The PDK used here is ASAP7 with modified .lib files: the timing, capacitance and power values were changed, while the .lef, .gds and wire RC files are unchanged. All results below are for the modified .lib, and differ from what the original PDK gives.

`src/rtl/disp_pkg.sv`:
```
// Shared display constants: blank pattern, hex-to-7-segment table and width helpers.
package disp_pkg;

   // All segments off on a common-anode display (active-low).
   localparam logic [6:0] SEG_BLANK = 7'h7F;

   // Active-low {g,f,e,d,c,b,a} patterns for hex digits 0..F.
   localparam logic [6:0] HEX7_TABLE [16] = '{
      7'h40, 7'h79, 7'h24, 7'h30, 7'h19, 7'h12, 7'h02, 7'h78,
      7'h00, 7'h10, 7'h08, 7'h03, 7'h46, 7'h21, 7'h06, 7'h0E
   };

   // Width of the digit scan index for a given digit count.
   function automatic int idx_width(input int digits);
      return $clog2(digits);
   endfunction

   // Width of the history fill count, which must hold 0..digits.
   function automatic int fill_width(input int digits);
      return $clog2(digits + 1);
   endfunction

   // Widths for the default 4-digit display.
   localparam int IDX_W_DEF  = 2;
   localparam int FILL_W_DEF = 3;

endpackage

```
`src/rtl/hex_to_seg.sv`:
```
// Combinational 4-bit value to active-low 7-segment pattern lookup.
module hex_to_seg
   import disp_pkg::*;
(
   input  logic [3:0] val_i,
   output logic [6:0] seg_o
);

   assign seg_o = HEX7_TABLE[val_i];

endmodule

```
`src/rtl/result_display_scanner.sv`:
```
// Keeps the last DIGITS ALU results and scans them onto a multiplexed
// common-anode 7-segment display; digit 0 always shows the newest result.
module result_display_scanner
   import disp_pkg::*;
#(
   parameter int CLK_DIV = 100000,
   parameter int DIGITS  = 4,
   parameter int DATA_W  = 4
) (
   input  logic              clk,
   input  logic              rst,
   input  logic              en,
   input  logic              clear,
   input  logic              result_valid,
   input  logic [DATA_W-1:0] result_in,
   output logic [6:0]        seg,
   output logic              dp,
   output logic [DIGITS-1:0] an,
   output logic [2:0]        fill
);

   localparam int PRE_W  = $clog2(CLK_DIV);
   localparam int IDX_W  = idx_width(DIGITS);
   localparam int FILL_W = fill_width(DIGITS);

   logic [PRE_W-1:0]  pre_q, pre_d;
   logic [IDX_W-1:0]  idx_q, idx_d;
   logic [FILL_W-1:0] fill_q, fill_d;
   logic [DATA_W-1:0] hist_q [DIGITS];
   logic [DATA_W-1:0] hist_d [DIGITS];
   logic [6:0]        seg_q, seg_d;
   logic              dp_q, dp_d;
   logic [DIGITS-1:0] an_q, an_d;
   logic              tick;
   logic              lit;
   logic [6:0]        hex_seg;

   // Decode the history entry currently selected by the scan index.
   hex_to_seg u_hex_to_seg (
      .val_i (hist_q[idx_q]),
      .seg_o (hex_seg)
   );

   // Prescaler, scan index and history next-state.
   always_comb begin
      tick  = (pre_q == PRE_W'(CLK_DIV - 1));
      pre_d = tick ? '0 : pre_q + 1'b1;
      idx_d = idx_q;
      if (tick)
         idx_d = (idx_q == IDX_W'(DIGITS - 1)) ? '0 : idx_q + 1'b1;

      fill_d = fill_q;
      for (int i = 0; i < DIGITS; i++)
         hist_d[i] = hist_q[i];
      // Clear has priority over a coincident capture.
      if (clear) begin
         fill_d = '0;
         for (int i = 0; i < DIGITS; i++)
            hist_d[i] = '0;
      end else if (result_valid) begin
         hist_d[0] = result_in;
         for (int i = 1; i < DIGITS; i++)
            hist_d[i] = hist_q[i-1];
         if (fill_q != FILL_W'(DIGITS))
            fill_d = fill_q + 1'b1;
      end
   end

   // Display drive derived from the pre-edge index, history and fill.
   always_comb begin
      lit   = (FILL_W'(idx_q) < fill_q);
      an_d  = lit ? ~(DIGITS'(1) << idx_q) : '1;
      seg_d = lit ? hex_seg : SEG_BLANK;
      dp_d  = !((idx_q == '0) && (fill_q != '0));
   end

   // State and output registers; en low freezes everything.
   always_ff @(posedge clk or negedge rst) begin
      if (!rst) begin
         pre_q  <= '0;
         idx_q  <= '0;
         fill_q <= '0;
         for (int i = 0; i < DIGITS; i++)
            hist_q[i] <= '0;
         seg_q  <= SEG_BLANK;
         dp_q   <= 1'b1;
         an_q   <= '1;
      end else if (en) begin
         pre_q  <= pre_d;
         idx_q  <= idx_d;
         fill_q <= fill_d;
         for (int i = 0; i < DIGITS; i++)
            hist_q[i] <= hist_d[i];
         seg_q  <= seg_d;
         dp_q   <= dp_d;
         an_q   <= an_d;
      end
   end

   assign seg  = seg_q;
   assign dp   = dp_q;
   assign an   = an_q;
   // The fill port is 3 bits; counts above 7 (DIGITS=8 when full) do not fit.
   assign fill = 3'(fill_q);

endmodule

```
`config.mk`:
```
export PLATFORM = asap7
export DESIGN_NAME = result_display_scanner
export DESIGN_NICKNAME = d
export VERILOG_FILES = /design/src/rtl/disp_pkg.sv /design/src/rtl/hex_to_seg.sv /design/src/rtl/result_display_scanner.sv
export SDC_FILE = /design/constraint.sdc
export NUM_CORES = 1
export LEC_CHECK = 0
export BC_NLDM_LIB_FILES = /design/modified/asap7sc7p5t_AO_RVT_FF_nldm_211120.lib /design/modified/asap7sc7p5t_INVBUF_RVT_FF_nldm_220122.lib /design/modified/asap7sc7p5t_OA_RVT_FF_nldm_211120.lib /design/modified/asap7sc7p5t_SIMPLE_RVT_FF_nldm_211120.lib /design/modified/asap7sc7p5t_SEQ_RVT_FF_nldm_220123.lib
export BUFFER_PORTS_ARGS = -buffer_cell BUFx2_ASAP7_75t_R
export CAP_MARGIN = 15
export CORE_MARGIN = 0.75
export CORE_UTILIZATION = 60
export CORNER = BC
export DETAILED_ROUTE_END_ITERATION = 8
export PLACE_DENSITY_LB_ADDON = 0.08
export SLEW_MARGIN = 20
export SYNTH_ARGS = -nofsm -noshare
export SYNTH_HDL_FRONTEND = slang
export SYNTH_SLANG_ARGS = --single-unit
```
`constraint.sdc`:
```
# times in ps, capacitances in fF
create_clock -name clk -period 310 [get_ports clk]
set_input_delay 15.5 -clock clk [delete_from_list [all_inputs] [get_ports clk]]
set_output_delay 15.5 -clock clk [all_outputs]
set_load 3 [all_outputs]
```
`asap7_excerpts/config.mk`:
```
# Some lines of asap7/config.mk
# The design's config.mk overrides what is set with ?=.
export DONT_USE_CELLS          = *x1p*_ASAP7* *xp*_ASAP7*
export DONT_USE_CELLS          += SDF* ICG*
export MIN_ROUTING_LAYER       ?= M2
export MIN_CLK_ROUTING_LAYER   ?= M4
export MAX_ROUTING_LAYER       ?= M7
```
`asap7_excerpts/tech.lef`:
```
# Some lines of asap7/lef/asap7_tech_1x_201209.lef
LAYER M2
  TYPE ROUTING ;
  DIRECTION HORIZONTAL ;
  WIDTH 0.018 ;
  PITCH 0.045 0.036 ;
END M2
LAYER M3
  TYPE ROUTING ;
  DIRECTION VERTICAL ;
  PITCH 0.036 ;
  WIDTH 0.018 ;
END M3
LAYER M4
  TYPE ROUTING ;
  DIRECTION HORIZONTAL ;
  PITCH 0.048 ;
  WIDTH 0.024 ;
END M4
LAYER M5
  TYPE ROUTING ;
  DIRECTION VERTICAL ;
  PITCH 0.048 ;
  WIDTH 0.024 ;
END M5
LAYER M6
  TYPE ROUTING ;
  DIRECTION HORIZONTAL ;
  PITCH 0.064 ;
  WIDTH 0.032 ;
END M6
LAYER M7
  TYPE ROUTING ;
  DIRECTION VERTICAL ;
  PITCH 0.064 ;
  WIDTH 0.032 ;
  TYPE ROUTING ;
  DIRECTION VERTICAL ;
END M7
# Some lines of asap7/lef/asap7sc7p5t_28_R_1x_220121a.lef
SITE asap7sc7p5t
  CLASS CORE ;
  SIZE 0.054 BY 0.270 ;
END asap7sc7p5t
```
`asap7_excerpts/setRC.tcl`:
```
# Some lines of asap7/setRC.tcl
# Resistance in kohm and capacitance in fF, per um of wire. Final timing uses extracted values instead.
set_layer_rc -layer M2 -resistance 4.62311E-02 -capacitance 1.84542E-01
set_layer_rc -layer M3 -resistance 3.63251E-02 -capacitance 1.53955E-01
set_layer_rc -layer M4 -resistance 2.03083E-02 -capacitance 1.89434E-01
set_layer_rc -layer M5 -resistance 1.93005E-02 -capacitance 1.71593E-01
set_layer_rc -layer M6 -resistance 1.18619E-02 -capacitance 1.76146E-01
set_layer_rc -layer M7 -resistance 1.25311E-02 -capacitance 1.47030E-01
set_wire_rc -signal -resistance 3.23151E-02 -capacitance 1.73323E-01
set_wire_rc -clock -resistance 5.13971E-02 -capacitance 1.44549E-01
```
`asap7_excerpts/modified/cells.lib`:
```
/* modified .lib: these are not the original PDK's values */
/* An excerpt, not the whole library; the values are the modified ones that the flow read. Cells:
   for some kinds of gate, the type with the most total area after synthesis of run 1. It also
   covers part of the worst setup path after layout of run 1. Delay tables are given for some arcs
   of that path, cut to the rows and columns near its slews and loads. Where several tables fit an
   arc's edges, the slowest sets its delay; tables that set no delay on this path are left out.
   Further tables are examples, with their first few index points only. Units and nominal
   conditions, the same in each file, are given once. Other cells, attributes and tables are
   omitted. */
/* /design/modified/asap7sc7p5t_AO_RVT_FF_nldm_211120.lib (modified) */
library (asap7sc7p5t_AO_RVT_FF_nldm_211120) {
  delay_model : table_lookup;
  capacitive_load_unit (1,ff);
  leakage_power_unit : "1pW";
  time_unit : "1ps";
  voltage_unit : "1V";
  input_threshold_pct_fall : 50;
  input_threshold_pct_rise : 50;
  nom_voltage : 0.77;
  output_threshold_pct_fall : 50;
  output_threshold_pct_rise : 50;
  slew_lower_threshold_pct_fall : 10;
  slew_lower_threshold_pct_rise : 10;
  slew_upper_threshold_pct_fall : 90;
  slew_upper_threshold_pct_rise : 90;
  lu_table_template (delay_template_7x7_x1) {
    variable_1 : input_net_transition;
    variable_2 : total_output_net_capacitance;
  }
  cell (AO21x1_ASAP7_75t_R) {
    area : 0.08748;
    leakage_power () {
      value : 121.382;
    }
    pin (Y) {
      direction : output;
      function : "(A1 * A2) + (B)";
      timing () {
        related_pin : "B";
        timing_sense : positive_unate;
        timing_type : combinational;
        when : "(!A1 * A2)";
        cell_fall (delay_template_7x7_x1) {
          index_1 ("5, 10");
          index_2 ("2.88, 5.76, 11.52");
          values ( \
            "16.3498, 21.7459, 32.1973", \
            "17.2119, 22.6163, 33.0731" \
          );
        }
      }
    }
    pin (A1) {
      direction : input;
      capacitance : 0.582808;
    }
    pin (A2) {
      direction : input;
      capacitance : 0.596123;
    }
    pin (B) {
      direction : input;
      capacitance : 0.596395;
    }
  }
}
/* /design/modified/asap7sc7p5t_INVBUF_RVT_FF_nldm_220122.lib (modified) */
library (asap7sc7p5t_INVBUF_RVT_FF_nldm_211120) {
  lu_table_template (delay_template_7x7_x1) {
    variable_1 : input_net_transition;
    variable_2 : total_output_net_capacitance;
  }
  cell (BUFx2_ASAP7_75t_R) {
    area : 0.0729;
    leakage_power () {
      value : 181.785;
    }
    pin (Y) {
      direction : output;
      function : "A";
      timing () {
        related_pin : "A";
        timing_sense : positive_unate;
        timing_type : combinational;
        cell_rise (delay_template_7x7_x1) {
          index_1 ("5, 10");
          index_2 ("1.44, 2.88");
          values ( \
            "12.063, 14.2371", \
            "13.5125, 15.681" \
          );
        }
      }
    }
    pin (A) {
      direction : input;
      capacitance : 0.600124;
    }
  }
  cell (INVx1_ASAP7_75t_R) {
    area : 0.04374;
    leakage_power () {
      value : 57.4045;
    }
    pin (Y) {
      direction : output;
      function : "!A";
      timing () {
        related_pin : "A";
        timing_sense : negative_unate;
        timing_type : combinational;
        cell_fall (delay_template_7x7_x1) {
          index_1 ("40, 80");
          index_2 ("1.44, 2.88, 5.76");
          values ( \
            "13.277, 19.0682, 27.7949", \
            "16.8555, 24.5014, 36.3394" \
          );
        }
      }
    }
    pin (A) {
      direction : input;
      capacitance : 0.69739;
    }
  }
}
/* /design/modified/asap7sc7p5t_OA_RVT_FF_nldm_211120.lib (modified) */
library (asap7sc7p5t_OA_RVT_FF_nldm_211120) {
  lu_table_template (delay_template_7x7_x1) {
    variable_1 : input_net_transition;
    variable_2 : total_output_net_capacitance;
  }
  power_lut_template (power_template_7x7_x1) {
    variable_1 : input_transition_time;
    variable_2 : total_output_net_capacitance;
  }
  cell (OA211x2_ASAP7_75t_R) {
    area : 0.11664;
    pin (Y) {
      direction : output;
      function : "(A1 * B * C) + (A2 * B * C)";
      timing () {
        related_pin : "A2";
        timing_sense : positive_unate;
        timing_type : combinational;
        cell_fall (delay_template_7x7_x1) {
          index_1 ("5, 10");
          index_2 ("1.44, 2.88, 5.76");
          values ( \
            "16.4738, 18.5437, 21.9076", \
            "17.4325, 19.4943, 22.8625" \
          );
        }
      }
      timing () {
        related_pin : "C";
        timing_sense : positive_unate;
        timing_type : combinational;
        when : "(A1 * A2 * B)";
        cell_fall (delay_template_7x7_x1) {
          index_1 ("20, 40");
          index_2 ("1.44, 2.88");
          values ( \
            "23.644, 25.8067", \
            "28.894, 31.0582" \
          );
        }
      }
    }
    pin (A1) {
      direction : input;
      capacitance : 0.503284;
    }
    pin (A2) {
      direction : input;
      capacitance : 0.53049;
    }
    pin (B) {
      direction : input;
      capacitance : 0.406426;
    }
    pin (C) {
      direction : input;
      capacitance : 0.415953;
    }
  }
  cell (OAI21x1_ASAP7_75t_R) {
    area : 0.11664;
    leakage_power () {
      value : 152.93;
    }
    pin (Y) {
      direction : output;
      function : "(!A1 * !A2) + (!B)";
      internal_power () {
        related_pin : "B";
        when : "(!A1 * A2)";
        rise_power (power_template_7x7_x1) {
          index_1 ("5, 10");
          index_2 ("0.72, 1.44, 2.88");
          values ( \
            "0.304865, 0.31076, 0.318959", \
            "0.297803, 0.30136, 0.308876" \
          );
        }
      }
    }
    pin (A1) {
      direction : input;
      capacitance : 1.15247;
    }
    pin (A2) {
      direction : input;
      capacitance : 1.0034;
    }
    pin (B) {
      direction : input;
      capacitance : 1.28237;
    }
  }
}
/* /design/modified/asap7sc7p5t_SIMPLE_RVT_FF_nldm_211120.lib (modified) */
library (asap7sc7p5t_SIMPLE_RVT_FF_nldm_250407) {
  lu_table_template (delay_template_7x7) {
    variable_1 : input_net_transition;
    variable_2 : total_output_net_capacitance;
  }
  power_lut_template (power_template_7x7) {
    variable_1 : input_transition_time;
    variable_2 : total_output_net_capacitance;
  }
  cell (AND2x2_ASAP7_75t_R) {
    area : 0.08748;
    cell_leakage_power : 160.846;
    leakage_power () {
      value : 160.846;
    }
    pin (Y) {
      direction : output;
      function : "(A * B)";
      timing () {
        related_pin : "A";
        timing_sense : positive_unate;
        timing_type : combinational;
        cell_fall (delay_template_7x7) {
          index_1 ("20, 40, 80, 160");
          index_2 ("1.44, 2.88, 5.76");
          values ( \
            "18.8249, 20.9694, 24.6212", \
            "23.8275, 26.0667, 29.7979", \
            "30.913, 33.339, 37.2159", \
            "41.1379, 43.8376, 48.0167" \
          );
        }
      }
    }
    pin (A) {
      direction : input;
      capacitance : 0.446766;
    }
    pin (B) {
      direction : input;
      capacitance : 0.455839;
    }
  }
  cell (MAJx2_ASAP7_75t_R) {
    area : 0.13122;
    cell_leakage_power : 154.888;
    leakage_power () {
      value : 154.888;
    }
    pin (Y) {
      direction : output;
      function : "(A * B) + (A * C) + (B * C)";
      timing () {
        related_pin : "A";
        timing_sense : positive_unate;
        timing_type : combinational;
        cell_rise (delay_template_7x7) {
          index_1 ("5, 10");
          index_2 ("1.44, 2.88, 5.76");
          values ( \
            "10.8848, 12.5688, 15.4497", \
            "11.8308, 13.5122, 16.386" \
          );
        }
      }
    }
    pin (A) {
      direction : input;
      capacitance : 0.587479;
    }
    pin (B) {
      direction : input;
      capacitance : 1.11312;
    }
    pin (C) {
      direction : input;
      capacitance : 0.958583;
    }
  }
  cell (NAND2x1_ASAP7_75t_R) {
    area : 0.08748;
    cell_leakage_power : 100.771;
    leakage_power () {
      value : 100.771;
    }
    pin (Y) {
      direction : output;
      function : "(!A) + (!B)";
      timing () {
        related_pin : "A";
        timing_sense : negative_unate;
        timing_type : combinational;
        cell_rise (delay_template_7x7) {
          index_1 ("5, 10");
          index_2 ("0.72, 1.44, 2.88");
          values ( \
            "7.28964, 9.17177, 12.8303", \
            "8.83034, 10.7237, 14.4072" \
          );
        }
      }
    }
    pin (A) {
      direction : input;
      capacitance : 0.906343;
    }
    pin (B) {
      direction : input;
      capacitance : 0.907662;
    }
  }
  cell (NOR2x1_ASAP7_75t_R) {
    area : 0.08748;
    cell_leakage_power : 45.4142;
    leakage_power () {
      value : 45.4142;
    }
    pin (Y) {
      direction : output;
      function : "(!A * !B)";
      timing () {
        related_pin : "A";
        timing_sense : negative_unate;
        timing_type : combinational;
        cell_rise (delay_template_7x7) {
          index_1 ("5, 10, 20");
          index_2 ("0.72, 1.44");
          values ( \
            "7.55087, 9.65316", \
            "8.90717, 11.0766", \
            "10.6545, 13.241" \
          );
        }
      }
    }
    pin (A) {
      direction : input;
      capacitance : 0.893341;
    }
    pin (B) {
      direction : input;
      capacitance : 0.905436;
    }
  }
  cell (OR3x1_ASAP7_75t_R) {
    area : 0.08748;
    cell_leakage_power : 83.7277;
    leakage_power () {
      value : 83.7277;
    }
    pin (Y) {
      direction : output;
      function : "(A) + (B) + (C)";
      timing () {
        related_pin : "B";
        timing_sense : positive_unate;
        timing_type : combinational;
        cell_fall (delay_template_7x7) {
          index_1 ("5, 10");
          index_2 ("0.72, 1.44");
          values ( \
            "16.7187, 18.9498", \
            "17.6391, 19.8644" \
          );
        }
      }
      internal_power () {
        related_pin : "C";
        rise_power (power_template_7x7) {
          index_1 ("5, 10, 20");
          index_2 ("0.72, 1.44, 2.88");
          values ( \
            "0.196402, 0.202829, 0.208105", \
            "0.191513, 0.196624, 0.202677", \
            "0.186926, 0.191497, 0.197129" \
          );
        }
      }
    }
    pin (A) {
      direction : input;
      capacitance : 0.679843;
    }
    pin (B) {
      direction : input;
      capacitance : 0.637714;
    }
    pin (C) {
      direction : input;
      capacitance : 0.672119;
    }
  }
  cell (TIEHIx1_ASAP7_75t_R) {
    area : 0.04374;
    cell_leakage_power : 1.72969;
    leakage_power () {
      value : 1.72969;
    }
    pin (H) {
      direction : output;
      function : "1";
    }
  }
  cell (XOR2x2_ASAP7_75t_R) {
    area : 0.16038;
    cell_leakage_power : 312.286;
    leakage_power () {
      value : 312.286;
    }
    pin (Y) {
      direction : output;
      function : "(A * !B) + (!A * B)";
      timing () {
        related_pin : "A";
        timing_sense : non_unate;
        timing_type : combinational;
        cell_rise (delay_template_7x7) {
          index_1 ("5, 10");
          index_2 ("1.44, 2.88, 5.76");
          values ( \
            "22.0626, 24.5318, 28.7351", \
            "23.4641, 25.9372, 30.1397" \
          );
        }
      }
    }
    pin (A) {
      direction : input;
      capacitance : 0.91616;
    }
    pin (B) {
      direction : input;
      capacitance : 0.995201;
    }
  }
}
/* /design/modified/asap7sc7p5t_SEQ_RVT_FF_nldm_220123.lib (modified) */
library (asap7sc7p5t_SEQ_RVT_FF_nldm_220123) {
  lu_table_template (delay_template_7x7) {
    variable_1 : input_net_transition;
    variable_2 : total_output_net_capacitance;
  }
  power_lut_template (passive_power_template_7x1) {
    variable_1 : input_transition_time;
  }
  cell (DFFASRHQNx1_ASAP7_75t_R) {
    area : 0.37908;
    leakage_power () {
      value : 238.339;
    }
    pin (QN) {
      direction : output;
      function : "IQN";
      timing () {
        related_pin : "CLK";
        timing_sense : non_unate;
        timing_type : rising_edge;
        cell_rise (delay_template_7x7) {
          index_1 ("10, 20, 40, 80");
          index_2 ("2.88, 5.76, 11.52");
          values ( \
            "35.3967, 42.557, 54.767", \
            "37.4004, 44.5629, 56.7683", \
            "40.3074, 47.4693, 59.6698", \
            "44.1158, 51.2733, 63.4804" \
          );
        }
      }
    }
    pin (CLK) {
      direction : input;
      capacitance : 0.4629;
      internal_power () {
        when : "(!D * !RESETN * !SETN * !QN)";
        rise_power (passive_power_template_7x1) {
          index_1 ("5, 10");
          values ( \
            "0.30105, 0.296694" \
          );
        }
      }
    }
    pin (D) {
      direction : input;
      capacitance : 0.573555;
    }
    pin (RESETN) {
      direction : input;
      capacitance : 0.738676;
    }
    pin (SETN) {
      direction : input;
      capacitance : 1.0713;
    }
    ff (IQN,IQNN) {
      clear : "!SETN";
      clocked_on : "CLK";
      next_state : "!D";
      preset : "!RESETN";
    }
  }
}
```
(results with the modified .lib)
# ---- After elaboration in Yosys (flattened, before gate mapping)
# Memories as Yosys holds them, arrays and structs flattened.
# Cells that the tools add are included.
dict set report word_totals {
  inputBits 9
  wordCells 47
  output_inout_bits 15
  ff_bits 50
  n_memories 1
  mem_bits_ro 112
}
dict set report op_classes {
  muxes 14
  n_reduce_logical 9
  n_eq_ne 3
  addsub 3
  n_lt_le_gt_ge 3
  bitwise_logic 3
  shift 1
}
# memory words width rd rd_ports_with_merged_regs wr line
set memory_table {}
lappend memory_table {{(name not given)} 16 7 1 0 0 hex_to_seg.sv:9} ;# assign seg_o = HEX7_TABLE[val_i];
# op n
set ops {}
lappend ops {{$mux W16} 2}
lappend ops {{$mux W7} 3}
lappend ops {{$add A17 B1 Y17 const B} 1}
lappend ops {{$eq A17 B17 Y1 const B} 1}
lappend ops {{$mux W17} 1}
lappend ops {{$mux W4} 3}
lappend ops {{$mux W3} 3}
lappend ops {{$bmux W4 S2} 1}
lappend ops {{$ge A5 B5 Y1 const B} 1}
lappend ops {{$not A4 Y5} 1}
lappend ops {{$not A4 Y4} 1}
lappend ops {{$reduce_and A2 Y1} 2}
lappend ops {{$reduce_bool A2 Y1} 2}
lappend ops {{$shl A1 B2 Y4 const A} 1}
lappend ops {{$add A3 B1 Y3 const B} 1}
lappend ops {{$ge A3 B3 Y1 const B} 1}
lappend ops {{$lt A2 B3 Y1} 1}
lappend ops {{$ne A3 B3 Y1 const B} 1}
lappend ops {{$not A2 Y3} 1}
lappend ops {{$reduce_and A3 Y1} 1}
lappend ops {{$reduce_bool A3 Y1} 1}
lappend ops {{$add A2 B1 Y2 const B} 1}
lappend ops {{$eq A2 B2 Y1 const B} 1}
lappend ops {{$logic_not A2 Y1} 1}
lappend ops {{other kinds (3)} 3}

# ---- Longest topological paths before layout
# Gate-level depths: netlist of run 1.
dict set report logic_depth {
  depth_word 9
  mapped_depth 8
  mapped_depth_nobuf 6
}

# ---- Modules after synthesis
# From an unflattened synthesis of run 1, not the netlist that was laid out.
dict set report unflattened {
  cells_unflattened 277
  hier_area_um2 40.605
}
# module seq_area_each_um2 cells_per_inst area_each_um2 instances
set modules_own_cells {}
lappend modules_own_cells {result_display_scanner 18.575 246 37.529 1}
lappend modules_own_cells {hex_to_seg 0.000 31 3.076 1}

# ---- Worst setup path before layout of run 1
# OpenSTA, ideal clock, no wires.
dict set report synth_timing {
  kind {register to register}
  startpoint {register pre_q[0]}
  endpoint {register pre_q[15]}
  path_stages_with_launch 6
  arrival_time_ps 167.1
  path_buffers 0
  required_time_ps 299.2
  synth_period_minus_slack_ps 177.9
  path_slack_ps 132.1
  setup_time_ps 10.8
  cell_sequence {DFFASRHQNx1 OR4x1 OR5x1 OR3x1 XOR2x2 AND2x2}
}
dict set report synth_via {
  elab_chain_len 2
  word_cells_on_any_way 3
  cone_classes {add/sub: 1; eq/ne: 1; mux: 1}
}
# item line
set synth_rtl {}
lappend synth_rtl {{from (decl)} result_display_scanner.sv:26} ;# logic [PRE_W-1:0] pre_q, pre_d;
lappend synth_rtl {{from (signal assigned)} result_display_scanner.sv:89} ;# pre_q <= pre_d;
lappend synth_rtl {{$add A17 B1 Y17 / $eq A17 B17 Y1 (equally long branches)} {result_display_scanner.sv:47, result_display_scanner.sv:46}}
lappend synth_rtl {{$mux W17 *} result_display_scanner.sv:47} ;# pre_d = tick ? '0 : pre_q + 1'b1;
# Mark *: on every way between the ends. The rest lies on a longest branch, timed or not.
# A chain may end at the register's enable or synchronous reset.

# ---- Final worst setup path of run 1
dict set report layout_timing {
  startpoint {register idx_q[0]}
  endpoint {register seg_q[1] (netlist: seg[1])}
}
dict set report layout_via {
  elab_chain_len 9
  word_cells_on_any_way 10
  cone_classes {order compare: 1; mux: 6; bitwise: 2; memory: 1}
}
# item line
set layout_rtl {}
lappend layout_rtl {{from (decl)} result_display_scanner.sv:27} ;# logic [IDX_W-1:0] idx_q, idx_d;
lappend layout_rtl {{from (signal assigned)} result_display_scanner.sv:90} ;# idx_q <= idx_d;
lappend layout_rtl {{$not A2 Y3 (not written as such)} result_display_scanner.sv:40} ;# .val_i (hist_q[idx_q]),
lappend layout_rtl {{$bmux W4 S2} result_display_scanner.sv:40}
lappend layout_rtl {{$mux W4 (not written as such) (2 in a row)} result_display_scanner.sv:40}
lappend layout_rtl {{$not A4 Y5 (not written as such)} hex_to_seg.sv:9}
lappend layout_rtl {{$mem_v2 Z16 W7} --}
lappend layout_rtl {{$mux W7 (not written as such) (2 in a row)} hex_to_seg.sv:9}
lappend layout_rtl {{$mux W7 *} result_display_scanner.sv:73} ;# seg_d = lit ? hex_seg : SEG_BLANK;
lappend layout_rtl {{to (signal assigned)} result_display_scanner.sv:94} ;# seg_q <= seg_d;
lappend layout_rtl {{to (decl)} result_display_scanner.sv:31} ;# logic [6:0] seg_q, seg_d;
# Mark *: on every way between the ends. The rest lies on a longest branch, timed or not. The select of a mux whose other input is x is not followed.

# ---- Cells and area after synthesis of run 1, for the excerpt's cell types
# cell_type n area_um2
set synth_cell_usage {}
lappend synth_cell_usage {DFFASRHQNx1 49 18.575}
lappend synth_cell_usage {OAI21x1 19 2.216}
lappend synth_cell_usage {OR3x1 24 2.100}
lappend synth_cell_usage {AO21x1 17 1.487}
lappend synth_cell_usage {XOR2x2 9 1.443}
lappend synth_cell_usage {INVx1 30 1.312}
lappend synth_cell_usage {OA211x2 11 1.283}
lappend synth_cell_usage {AND2x2 12 1.050}
lappend synth_cell_usage {NOR2x1 12 1.050}
lappend synth_cell_usage {NAND2x1 10 0.875}
lappend synth_cell_usage {BUFx2 10 0.729}
lappend synth_cell_usage {MAJx2 2 0.262}
lappend synth_cell_usage {TIEHIx1 1 0.044}
lappend synth_cell_usage {{types not in the excerpt (18)} 50 5.788}
lappend synth_cell_usage {total 256 38.214}

# ---- Worst setup path after layout of run 1, arc by arc
# With extracted wires. A load is pins plus wire; the timer also models wire resistance, so a delay can differ from the table's value at that load.
dict set report layout_path_start {
  kind {register to register}
  launch_clk_at_ps 38.0
}
# cell_type pins edge_in_out wire_delay_in_ps in_slew_ps load_cap_fF arc_delay_ps
set layout_arcs {}
lappend layout_arcs {DFFASRHQNx1 {CLK to QN} {rise to rise} 0.0 29.0 8.40 50.8}
lappend layout_arcs {INVx1 {A to Y} {rise to fall} 1.6 45.9 4.84 25.9}
lappend layout_arcs {OA211x2 {C to Y} {fall to fall} 0.4 35.8 0.66 26.6}
lappend layout_arcs {AO21x1 {B to Y} {fall to fall} 0.0 6.9 10.05 28.9}
lappend layout_arcs {AND2x2 {A to Y} {fall to fall} 1.8 44.2 1.09 24.0}
lappend layout_arcs {OA211x2 {A2 to Y} {fall to fall} 0.1 7.2 0.71 15.8}
lappend layout_arcs {OR3x1 {B to Y} {fall to fall} 0.1 6.9 0.67 16.9}
dict set report layout_path_end {
  arrival_time_ps 231.0
  required_time_ps 345.3
  path_slack_ps 114.3
}

(results with the modified .lib)
==> impl_results.md, run 1 <==
- Top-area cell type share of the netlist area: 0.486
- Static Leakage: 33.0 nW
- Clock skew: 4.03 ps
- Initial Util: 0.615
- Nets: 337
- Place WS: 102 ps
- Crit. End Element: flop
- CP required: 345 ps
- Crit-path max FO: 13
- Worst-Margin Slew: 158 ps
- Post-synthesis simple-gate area fraction: 0.195
- R2r endpoint: seg[1]
- Critical R2R Launch: idx_q[0]
- First-pass GRT wire length: 1010 um
- Vias in the first global route: 2252
- Final hold vios: 0
- CTS sink cnt: 49
- Yosys warning count: 1
- Share of post-route cells with drive strength above 1: 0.262
- Max-Cap Viols: 0
- Post-synth top area cell: DFFASRHQNx1
- Pin count of the biggest net entering global routing: 50
- Synth top cells by count: 49 x DFFASRHQNx1, 30 x INVx1, 24 x OR3x1, 19 x OAI21x1, 17 x AO21x1
- Filler cells: 368
- N_diodes: 0
- CTS tree: built
- Non-filler cells, final: 386
- Dpl hpwl: 428 um
- IO Pins: 24
- Final ANT Viol Nets: 0
- CTS Buf Count: 5
- Worst-Skew Late Latency: 39 ps
- FF-to-FF path depth: 6
- Rows: 29
- Chip width: 9.48 um
- Slew headroom: 0.505
- Top-count cell post-synth: DFFASRHQNx1
- Htree depth: 2
- PortBufs: 23
- Setup WS post-layout: 114 ps
- Fin crit period: 196 ps
- FF/Latch Area: 18.6 um2
- Die Footprint: 89.9 um2
- Gp weighted congestion: 0.578
- Root Buffer: BUFx2
- Critical path arrival: 231 ps
- WL/cell: 1.54 um
- Fraction of the mapped netlist area in adder cells: 0.00687
- Core region area: 62.2 um2
- Die H: 9.48 um
- Final-report setup violation count: 0
- Detailed Route WL: 595 um
- Setup crit start: idx_q[0]
- Area occupied by multi-input gates: 17.4 um2
- Syn_area_per_cell: 0.149 um2
- Largest cells by area after synthesis: DFFASRHQNx1 49%, OAI21x1 5.8%, OR3x1 5.5%
- Final slew viol count: 0
- Initial DRC count: 55
- Complex-gate fraction of the synthesized area: 0.195
- Post-synth cell types: 31
- Async set-reset flop share out of synthesis: 1.00
- Outcome: finished, final reports clean
- Syn Inst Count: 256
- XOR/XNOR Fraction of Synth Area: 0.0588
- CTS max path bufs: 2
- Worst min-delay path class: in -> reg
- Detailed-route via count: 2563
- Setup slack, reg-to-reg: 114 ps
- Vias/cell: 6.64
- Max Fclk: 5110 MHz
- DRC: 0
- Critical path type: reg -> reg
- Min-delay src: result_in[0]
- Crit path to: seg[1]
- PwrDens: 11800 nW/um2
- Unrepaired setup endpoints after global routing: false
- Yosys reg bits: 49
- DR pass1 iterations: 2
- Sum Neg Setup Slack: 0 ps
- Clock Pin Slew Worst Setup and Hold Paths: 29 ps
- Final period utilization: 0.631
- Total GRT Usage: 0.0875
- Placed insts: 374
- Share of the yosys chip area belonging to registers: 0.486
- Largest family of logic cells by synthesized area: simple AND/OR/NAND/NOR gates
- Post-Syn Area: 38.2 um2
- Grt ovf: 0
- Area growth from synthesis to layout: 14.8%
- Main synth FF type: DFFASRHQNx1
- Critical Path Start Type: flop
- Worst VDD drop: 0.00402 V
logic make-up (layout without fill, tap and decap cells):
group / count (synthesis) / count (layout)
AND/OR/NAND/NOR: 82 / 82
buffers and inverters: 42 / 66
AO/OA/AOI/OAI: 66 / 66
flip-flops: 49 / 49
XOR/XNOR: 14 / 14
other: 1 / 49
adder cells (fa/ha/maj): 2 / 2
registers in the layout, summed over array words and instances (netlist names):
signal and flops:
idx_q 2, pre_q 17, hist_q 16, seg 7, an 4, fill 3
timing repair:
item | in CTS | in global routing
endpoints found under the hold margin | 5 | 0
gates resized for setup | 0 | 0
setup buffers | 0 | 0
hold buffers | 5 | 0
layout make-up:
cell class                      instances  share of cell area
Tie cell                               49              0.0489
Multi-Input combinational cell        164               0.396
Clock inverter                          1             0.00166
Tap cell                               58              0.0386
Sequential cell                        49               0.423
Timing Repair Buffer                   28              0.0465
Clock buffer                            6              0.0130
Inverter                               31              0.0316
cells in the final DEF, fill, tap and decap left out, types with 7 or more instances in the layout:
master       synthesis  routed
XOR2x2               9       9
NOR2x1              12      12
AND2x2              12      12
OR3x1               24      24
AO21x1              17      17
INVx1               30      30
DFFASRHQNx1         49      49
OA211x2             11      11
OR4x1                7       7
OAI21x1             19      19
AND3x1               7       7
BUFx2               10      33
TIEHIx1              1      49
NAND2x1             10      10
per-stage QoR:
step                      utilization  area [um2]  power [mW]  hold WS, ps
final                           0.706        43.9       0.516         5.46
after floorplan                     -        40.3       0.386        -3.59
after global placement          0.690        42.9       0.413         27.3
after detailed placement        0.690        42.9       0.415         27.6
after global routing            0.706        43.9       0.535         3.37
after CTS                       0.706        43.9       0.517         4.93
worst max-delay path, cell delays in order, from the launching register on:
cell and delay [ps]:
DFFASRHQNx1 51, INVx1 26, OA211x2 27, AO21x1 29, AND2x2 24, OA211x2 16
OR3x1 17
metal layers:
metal  vias to the layer above  track usage  wire, um
M4                          20       0.0221        59
M6                           0            0         0
M7                           -            0         0
M3                         142        0.160       284
M1                         968            -         -
M2                        1433        0.223       236
M5                           0       0.0288        15
power by group:
part	internal (mW)	switching [mW]	leakage (nW)
clock	0.0341	0.0694	0.950
combinational	0.0706	0.0788	25.1
sequential	0.218	0.0445	7.02
worst min-delay path by stage:
stage | to | slack [ps] | depth (start not counted)
2_1_floorplan | an[0] | -4 | 0
3_5_place_dp | hist_q[0] | 28 | 1
4_1_cts | hist_q[12] | 5 | 4
6_report | hist_q[12] | 5 | 4
5_1_grt | hist_q[12] | 3 | 4
3_3_place_gp | hist_q[0] | 27 | 1
Note: power is estimated with default switching activity, not from simulation.
==> inputs of run 2 (changes only) <==
--- a/config.mk
+++ b/config.mk
@@ -9,7 +9,7 @@
 export BUFFER_PORTS_ARGS = -buffer_cell BUFx2_ASAP7_75t_R
 export CAP_MARGIN = 15
 export CORE_MARGIN = 0.75
-export CORE_UTILIZATION = 60
+export CORE_UTILIZATION = 54
 export CORNER = BC
 export DETAILED_ROUTE_END_ITERATION = 8
 export PLACE_DENSITY_LB_ADDON = 0.08
==> constraint.sdc (replaced) <==
# times in ps, capacitances in fF
create_clock -name clk -period 170 [get_ports clk]
set_input_delay 8.5 -clock clk [delete_from_list [all_inputs] [get_ports clk]]
set_output_delay 8.5 -clock clk [all_outputs]
set_load 3 [all_outputs]
(results with the modified .lib)
==> run 2 against run 1 <==
Clock skew rose by 0.58 ps. Setup slack worse by 110 ps. Cell area increased by 5.1%. Sequential power grew 78%. Hold slack got worse by 4.1 ps. Critical path type unchanged.
==> impl_results.md, run 2 (same netlist as run 1, synthesis figures left out) <==
- Place WS: 4.47 ps (-97.4 ps)
- Filler cells: 361 (-1.9%)
- Non-filler cells, final: 413 (+7.0%)
- Worst-Margin Slew: 66.5 ps (-91.7 ps)
- WHS: 1.38 ps (-4.08 ps)
- Core region area: 67.8 um2 (+9.1%)
- Commonest non-fill, non-tap cells in the layout: 49 x DFFASRHQNx1, 49 x TIEHIx1, 41 x BUFx2, 29 x INVx1, 24 x OR3x1
- CTS Buf Count: 5 (unchanged)
- Clock Pin Slew Worst Setup and Hold Paths: 30 ps (about the same)
- Detailed Route WL: 635 um (+6.7%)
- DR pass1 iterations: 3 (+1)
- Final period utilization: 0.990 (+0.358)
- M2 wire length: 265 um (+12%)
- Clock skew: 4.61 ps (+0.584 ps)
- Final slew viol count: 0 (unchanged)
- Area growth from synthesis to layout: 20.7%
- Worst min-delay path class: in -> async
- Total GRT Usage: 0.0827 (-0.00474)
- Die Footprint: 98.2 um2 (+9.3%)
- Gp weighted congestion: 0.555 (-4.0%)
- PortBufs: 23 (unchanged)
- Unrepaired setup endpoints after global routing: true
- Setup WS post-layout: 1.78 ps (-113 ps)
- CTS max path bufs: 2 (unchanged)
- Worst-Skew Late Latency: 39 ps (about the same)
- IO Pins: 24 (unchanged)
- Placed insts: 392 (+4.8%)
- Slew headroom: 0.792 (+0.287)
- N_diodes: 0 (unchanged)
- Root Buffer: BUFx2
- Crit. End Element: flop
- Dpl hpwl: 463 um (+8.2%)
- Outcome: finished, final reports clean
- Fin util: 0.680 (-0.0256)
- Max reg flops: 17 (unchanged)
- Static Leakage: 37.2 nW (+13%)
- Final-report setup violation count: 0 (unchanged)
- Rows: 30 (+3.4%)
- Final hold vios: 0 (unchanged)
- Nets: 362 (+7.4%)
- CTS tree: built
- Pin count of the biggest net entering global routing: 34 (-32%)
- Crit-path max FO: 5 (-8)
- Vias in the first global route: 2324 (+3.2%)
- Die H: 9.91 um (+4.6%)
- Critical path type: reg -> reg
- R2r endpoint: pre_q[15]
- Setup slack, reg-to-reg: 2 ps (-113 ps)
- Worst VDD drop: 0.00532 V (+32%)
- M3 wire len: 311 um (+9.5%)
- Top sig layer: M5
- FF-to-FF path depth: 5 (-1)
- Detailed-route via count: 2628 (+2.5%)
- CTS sink cnt: 49 (unchanged)
- M4 wire length: 50 um (-15%)
- Vias/cell: 6.36 (-4.2%)
- First-pass GRT wire length: 1070 um (+6.3%)
- FF/Latch Area: 18.6 um2 (unchanged)
- Share of post-route cells with drive strength above 1: 0.320 (+0.0579)
- PwrDens: 21000 nW/um2 (+78%)
- Area occupied by multi-input gates: 17.4 um2 (about the same)
- CP required: 200 ps (-145 ps)
- Critical path arrival: 198 ps (-33 ps)
- Max-Cap Viols: 0 (unchanged)
- WL/cell: 1.54 um (-0.25%)
- Final ANT Viol Nets: 0 (unchanged)
- Fin crit period: 168 ps (-27.5 ps)
- Initial Util: 0.564 (-0.0512)
- Initial DRC count: 64 (+16%)
- Critical Path Start Type: flop
- Max Fclk: 5940 MHz (+16%)
- Chip width: 9.91 um (+4.6%)
- Critical R2R Launch: pre_q[0]
- Register bank with the most flops: pre_q
- Htree depth: 2 (unchanged)
- Grt ovf: 0 (unchanged)
- Sum Neg Setup Slack: 0 ps (unchanged)
- DRC: 0 (unchanged)
run 2: cell types whose count changed in the layout (fill, tap and decap cells not counted), sizes merged:
| cell | delta |
|---|---|
| BUF | +25 |
run 2: critical path, stage by stage (launching register included):
cell	delay, ps
DFFASRHQNx1	34
OR4x1	28
OR5x1	35
OR3x1	26
XOR2x2	23
AND2x2	13
run 2: metrics by stage:
stage               cell area (um2)  power, mW
floorplan                      40.3      0.704
detailed placement             44.5      0.782
global placement               44.5      0.776
CTS                            46.0      0.966
global route                   46.1       1.00
finish                         46.1      0.966
run 2: area by class of cell:
| type | count | share of cell area |
|---|---|---|
| Tap cell | 60 | 0.0379 |
| Clock inverter | 1 | 0.00158 |
| Tie cell | 49 | 0.0465 |
| Inverter | 31 | 0.0304 |
| Sequential cell | 49 | 0.403 |
| Clock buffer | 6 | 0.0117 |
| Timing Repair Buffer | 53 | 0.0917 |
| Multi-Input combinational cell | 164 | 0.377 |
run 2: how the worst max path moves through the flow:
stage | start | slack [ps] | to | cells after the start
2_1_floorplan | pre_q[0] | -4 | pre_q[9] | 5
3_3_place_gp | pre_q[0] | 7 | pre_q[9] | 5
3_5_place_dp | pre_q[0] | 4 | pre_q[15] | 5
4_1_cts | pre_q[0] | 3 | pre_q[15] | 5
5_1_grt | pre_q[0] | -2 | pre_q[9] | 5
6_report | pre_q[0] | 2 | pre_q[15] | 5
run 2: power by group:
group / internal [mW] / switching [mW] / total (mW) / leakage, nW
Clock: 0.0568 / 0.130 / 0.186 / 0.859
Sequential: 0.398 / 0.0706 / 0.468 / 7.02
Combinational: 0.150 / 0.161 / 0.311 / 29.4
Total: 0.605 / 0.361 / 0.966 / 37.2
run 2: routing by layer:
metal | up-vias | track usage
M7 | - | 0
M6 | 0 | 0
M5 | 0 | 0.0164
M4 | 10 | 0.0223
M3 | 108 | 0.158
M2 | 1492 | 0.209
M1 | 1018 | -
run 2: repair_timing:
action	in CTS	in global routing
hold buffers	13	0
resized for setup	0	1
setup endpoints to repair	0	4
endpoints found under the hold margin	23	0
setup buffers	0	1
==> inputs of run 3 (changes only) <==
--- a/config.mk
+++ b/config.mk
@@ -8,12 +8,13 @@
 export BC_NLDM_LIB_FILES = /design/modified/asap7sc7p5t_AO_RVT_FF_nldm_211120.lib /design/modified/asap7sc7p5t_INVBUF_RVT_FF_nldm_220122.lib /design/modified/asap7sc7p5t_OA_RVT_FF_nldm_211120.lib /design/modified/asap7sc7p5t_SIMPLE_RVT_FF_nldm_211120.lib /design/modified/asap7sc7p5t_SEQ_RVT_FF_nldm_220123.lib
 export BUFFER_PORTS_ARGS = -buffer_cell BUFx2_ASAP7_75t_R
 export CAP_MARGIN = 15
+export CELL_PAD_IN_SITES_DETAIL_PLACEMENT = 2
+export CELL_PAD_IN_SITES_GLOBAL_PLACEMENT = 2
 export CORE_MARGIN = 0.75
-export CORE_UTILIZATION = 54
+export CORE_UTILIZATION = 37
 export CORNER = BC
 export DETAILED_ROUTE_END_ITERATION = 8
-export PLACE_DENSITY_LB_ADDON = 0.08
-export SLEW_MARGIN = 20
+export PLACE_DENSITY = 0.77
 export SYNTH_ARGS = -nofsm -noshare
 export SYNTH_HDL_FRONTEND = slang
 export SYNTH_SLANG_ARGS = --single-unit
(results with the modified .lib)
==> run 3 against run 2 <==
The flow now finishes with violations (setup timing). Core utilization shrank 22 points. Die area increased by 38%. Global-route usage fell by 1.2 points. Combinational power rose by 5%. Clock power is 5% higher. Power is 2.3% higher. Sequential share of layout area shrank 0.80 points. Register-to-register slack got worse by 4 ps. Critical path depth is the same. Sequential power hardly changed. Routed wire length is 18% higher. Critical path type unchanged.
==> impl_results.md, run 3 (same netlist as run 1, synthesis figures left out) <==
- CP required: 199 ps (about the same)
- CTS Buf Count: 5 (unchanged)
- Fin util: 0.464 (-0.216)
- Outcome: finished, violations left
- Worst VDD drop: 0.00883 V (+66%)
- Register bank with the most flops: pre_q
- Final hold vios: 0 (unchanged)
- Initial DRC count: 74 (+16%)
- Critical Path Start Type: flop
- DR pass1 iterations: 3 (unchanged)
- Seq pwr share: 0.473 (-0.012)
- Final-report setup violation count: 1 (+1)
- Pin count of the biggest net entering global routing: 26 (-24%)
- Final ANT Viol Nets: 0 (unchanged)
- PwrDens: 21000 nW/um2 (+0.26%)
- Worst-Skew Late Latency: 39 ps (about the same)
- Detailed Route WL: 748 um (+18%)
- Setup WS post-layout: -1.79 ps (-3.57 ps)
- Unrepaired setup endpoints after global routing: true
- Combinational power share: 0.330 (+0.008)
- Nets: 367 (+1.4%)
- Chip width: 11.7 um (+18%)
- Crit-path max FO: 5 (unchanged)
- Rows: 37 (+23%)
- Share of post-route cells with drive strength above 1: 0.338 (+0.0179)
- Internal power: 618 uW (+2.2%)
- Crit. End Element: flop
- Worst-Margin Slew: 88.9 ps (+22.4 ps)
- Max Fclk: 5820 MHz (-2.1%)
- First-pass GRT wire length: 1250 um (+17%)
- Commonest non-fill, non-tap cells in the layout: 49 x DFFASRHQNx1, 49 x TIEHIx1, 42 x BUFx2, 29 x INVx1, 23 x OR3x1
- Clock skew: 3.11 ps (-1.50 ps)
- Non-filler cells, final: 432 (+4.6%)
- WL/cell: 1.73 um (+13%)
- Dpl hpwl: 529 um (+14%)
- Worst min-delay path class: in -> reg
- Sw frac: 0.374 (+0.000408)
- Static Leakage: 38.1 nW (+2.3%)
- Placed instance area: 44.9 um2 (+0.98%)
- Grt ovf: 0 (unchanged)
- Max reg flops: 17 (unchanged)
- CTS sink cnt: 49 (unchanged)
- Fin crit period: 172 ps (+3.57 ps)
- Initial Util: 0.377 (-0.187)
- Clock Pin Slew Worst Setup and Hold Paths: 28 ps (about the same)
- Slew headroom: 0.722 (-0.0701)
- Final period utilization: 1.01 (+0.0210)
- CTS tree: built
- Critical path arrival: 201 ps (+2 ps)
- Total power: 988 uW (+2.3%)
- Final instance area: 47.0 um2 (+2.0%)
- Core region area: 101 um2 (+50%)
- CTS max path bufs: 2 (unchanged)
- PortBufs: 23 (unchanged)
- Area growth from synthesis to layout: 23.1%
- Vias/cell: 6.00 (-5.8%)
- Htree depth: 2 (unchanged)
- Critical path type: reg -> reg
- Sw power: 370 uW (+2.4%)
- Vias in the first global route: 2651 (+14%)
- Root Buffer: BUFx2
- DRC: 0 (unchanged)
- Clock power share: 0.198 (+0.005)
- N_diodes: 0 (unchanged)
- Die Footprint: 136 um2 (+38%)
- Die H: 11.7 um (+18%)
- Final slew viol count: 0 (unchanged)
- Failing checks: setup timing
- Gp weighted congestion: 0.525 (-5.3%)
- Total GRT Usage: 0.0711 (-0.0116)
- Placed insts: 407 (+3.8%)
- IO Pins: 24 (unchanged)
- Detailed-route via count: 2590 (-1.4%)
- Max-Cap Viols: 0 (unchanged)
[run 3: worst paths after layout]
kind	end	from	cells after the start	slack (ps)
worst max-delay path	pre_q[14]	pre_q[0]	5	-2
worst min-delay path	hist_q[13]	result_valid	3	4
worst max register to register	pre_q[14]	pre_q[0]	5	-2
worst min register to register	hist_q[1]	hist_q[1]	1	28
max in group asynchronous	pre_q[11]	rst	4	110
min in group asynchronous	hist_q[10]	rst	3	6
[run 3: layout make-up]
class	instances	area, um2
Tie cell	49	2.14
Inverter	31	1.40
Clock buffer	6	0.569
Multi-Input combinational cell	164	17.5
Fill cell	687	54.4
Timing Repair Buffer	58	4.59
Clock inverter	1	0.0729
Sequential cell	49	18.6
Tap cell	74	2.16
[run 3: repair_timing]
action                                 4_1_cts  5_1_grt
setup buffers                                1        2
endpoints found under the hold margin       27        0
resized for setup                            1        4
gates cloned                                 0        2
pin swaps                                    3        4
setup endpoints to repair                    2        8
hold buffers                                13        0
[run 3: critical path, cell delays in order (launching register included)]
cell	delay, ps
DFFASRHQNx1	34
OR4x1	29
OR3x2	27
OR4x1	26
OR4x1	22
XOR2x2	22
[run 3: metrics by stage]
step | worst slack (ps) | hold slack (ps) | TNS (ps)
after CTS | -0.667 | 3.98 | -1.25
after floorplan | -4.03 | -10.6 | -11.3
after detailed placement | 1.11 | 27.4 | 0
after global routing | -5.00 | 4.12 | -10.0
after global placement | 3.71 | 27.4 | 0
final | -1.79 | 4.32 | -1.79
[run 3: layer usage]
metal | global-route usage | wire length, um | up-vias
M1 | - | - | 1028
M2 | 0.163 | 314 | 1471
M3 | 0.146 | 379 | 78
M4 | 0.0204 | 40 | 13
M5 | 0.0181 | 14 | 0
M6 | 0 | 0 | 0
M7 | 0 | 0 | -
[run 3: power by group through the flow]
| stage | Clock (mW) | Combinational [mW] | Sequential (mW) |
|---|---|---|---|
| final | 0.195 | 0.326 | 0.467 |
| after global routing | 0.212 | 0.346 | 0.474 |
| after CTS | 0.200 | 0.323 | 0.467 |
| after detailed placement | 0 | 0.317 | 0.477 |
| after global placement | 0 | 0.311 | 0.475 |
| after floorplan | 0 | 0.230 | 0.474 |
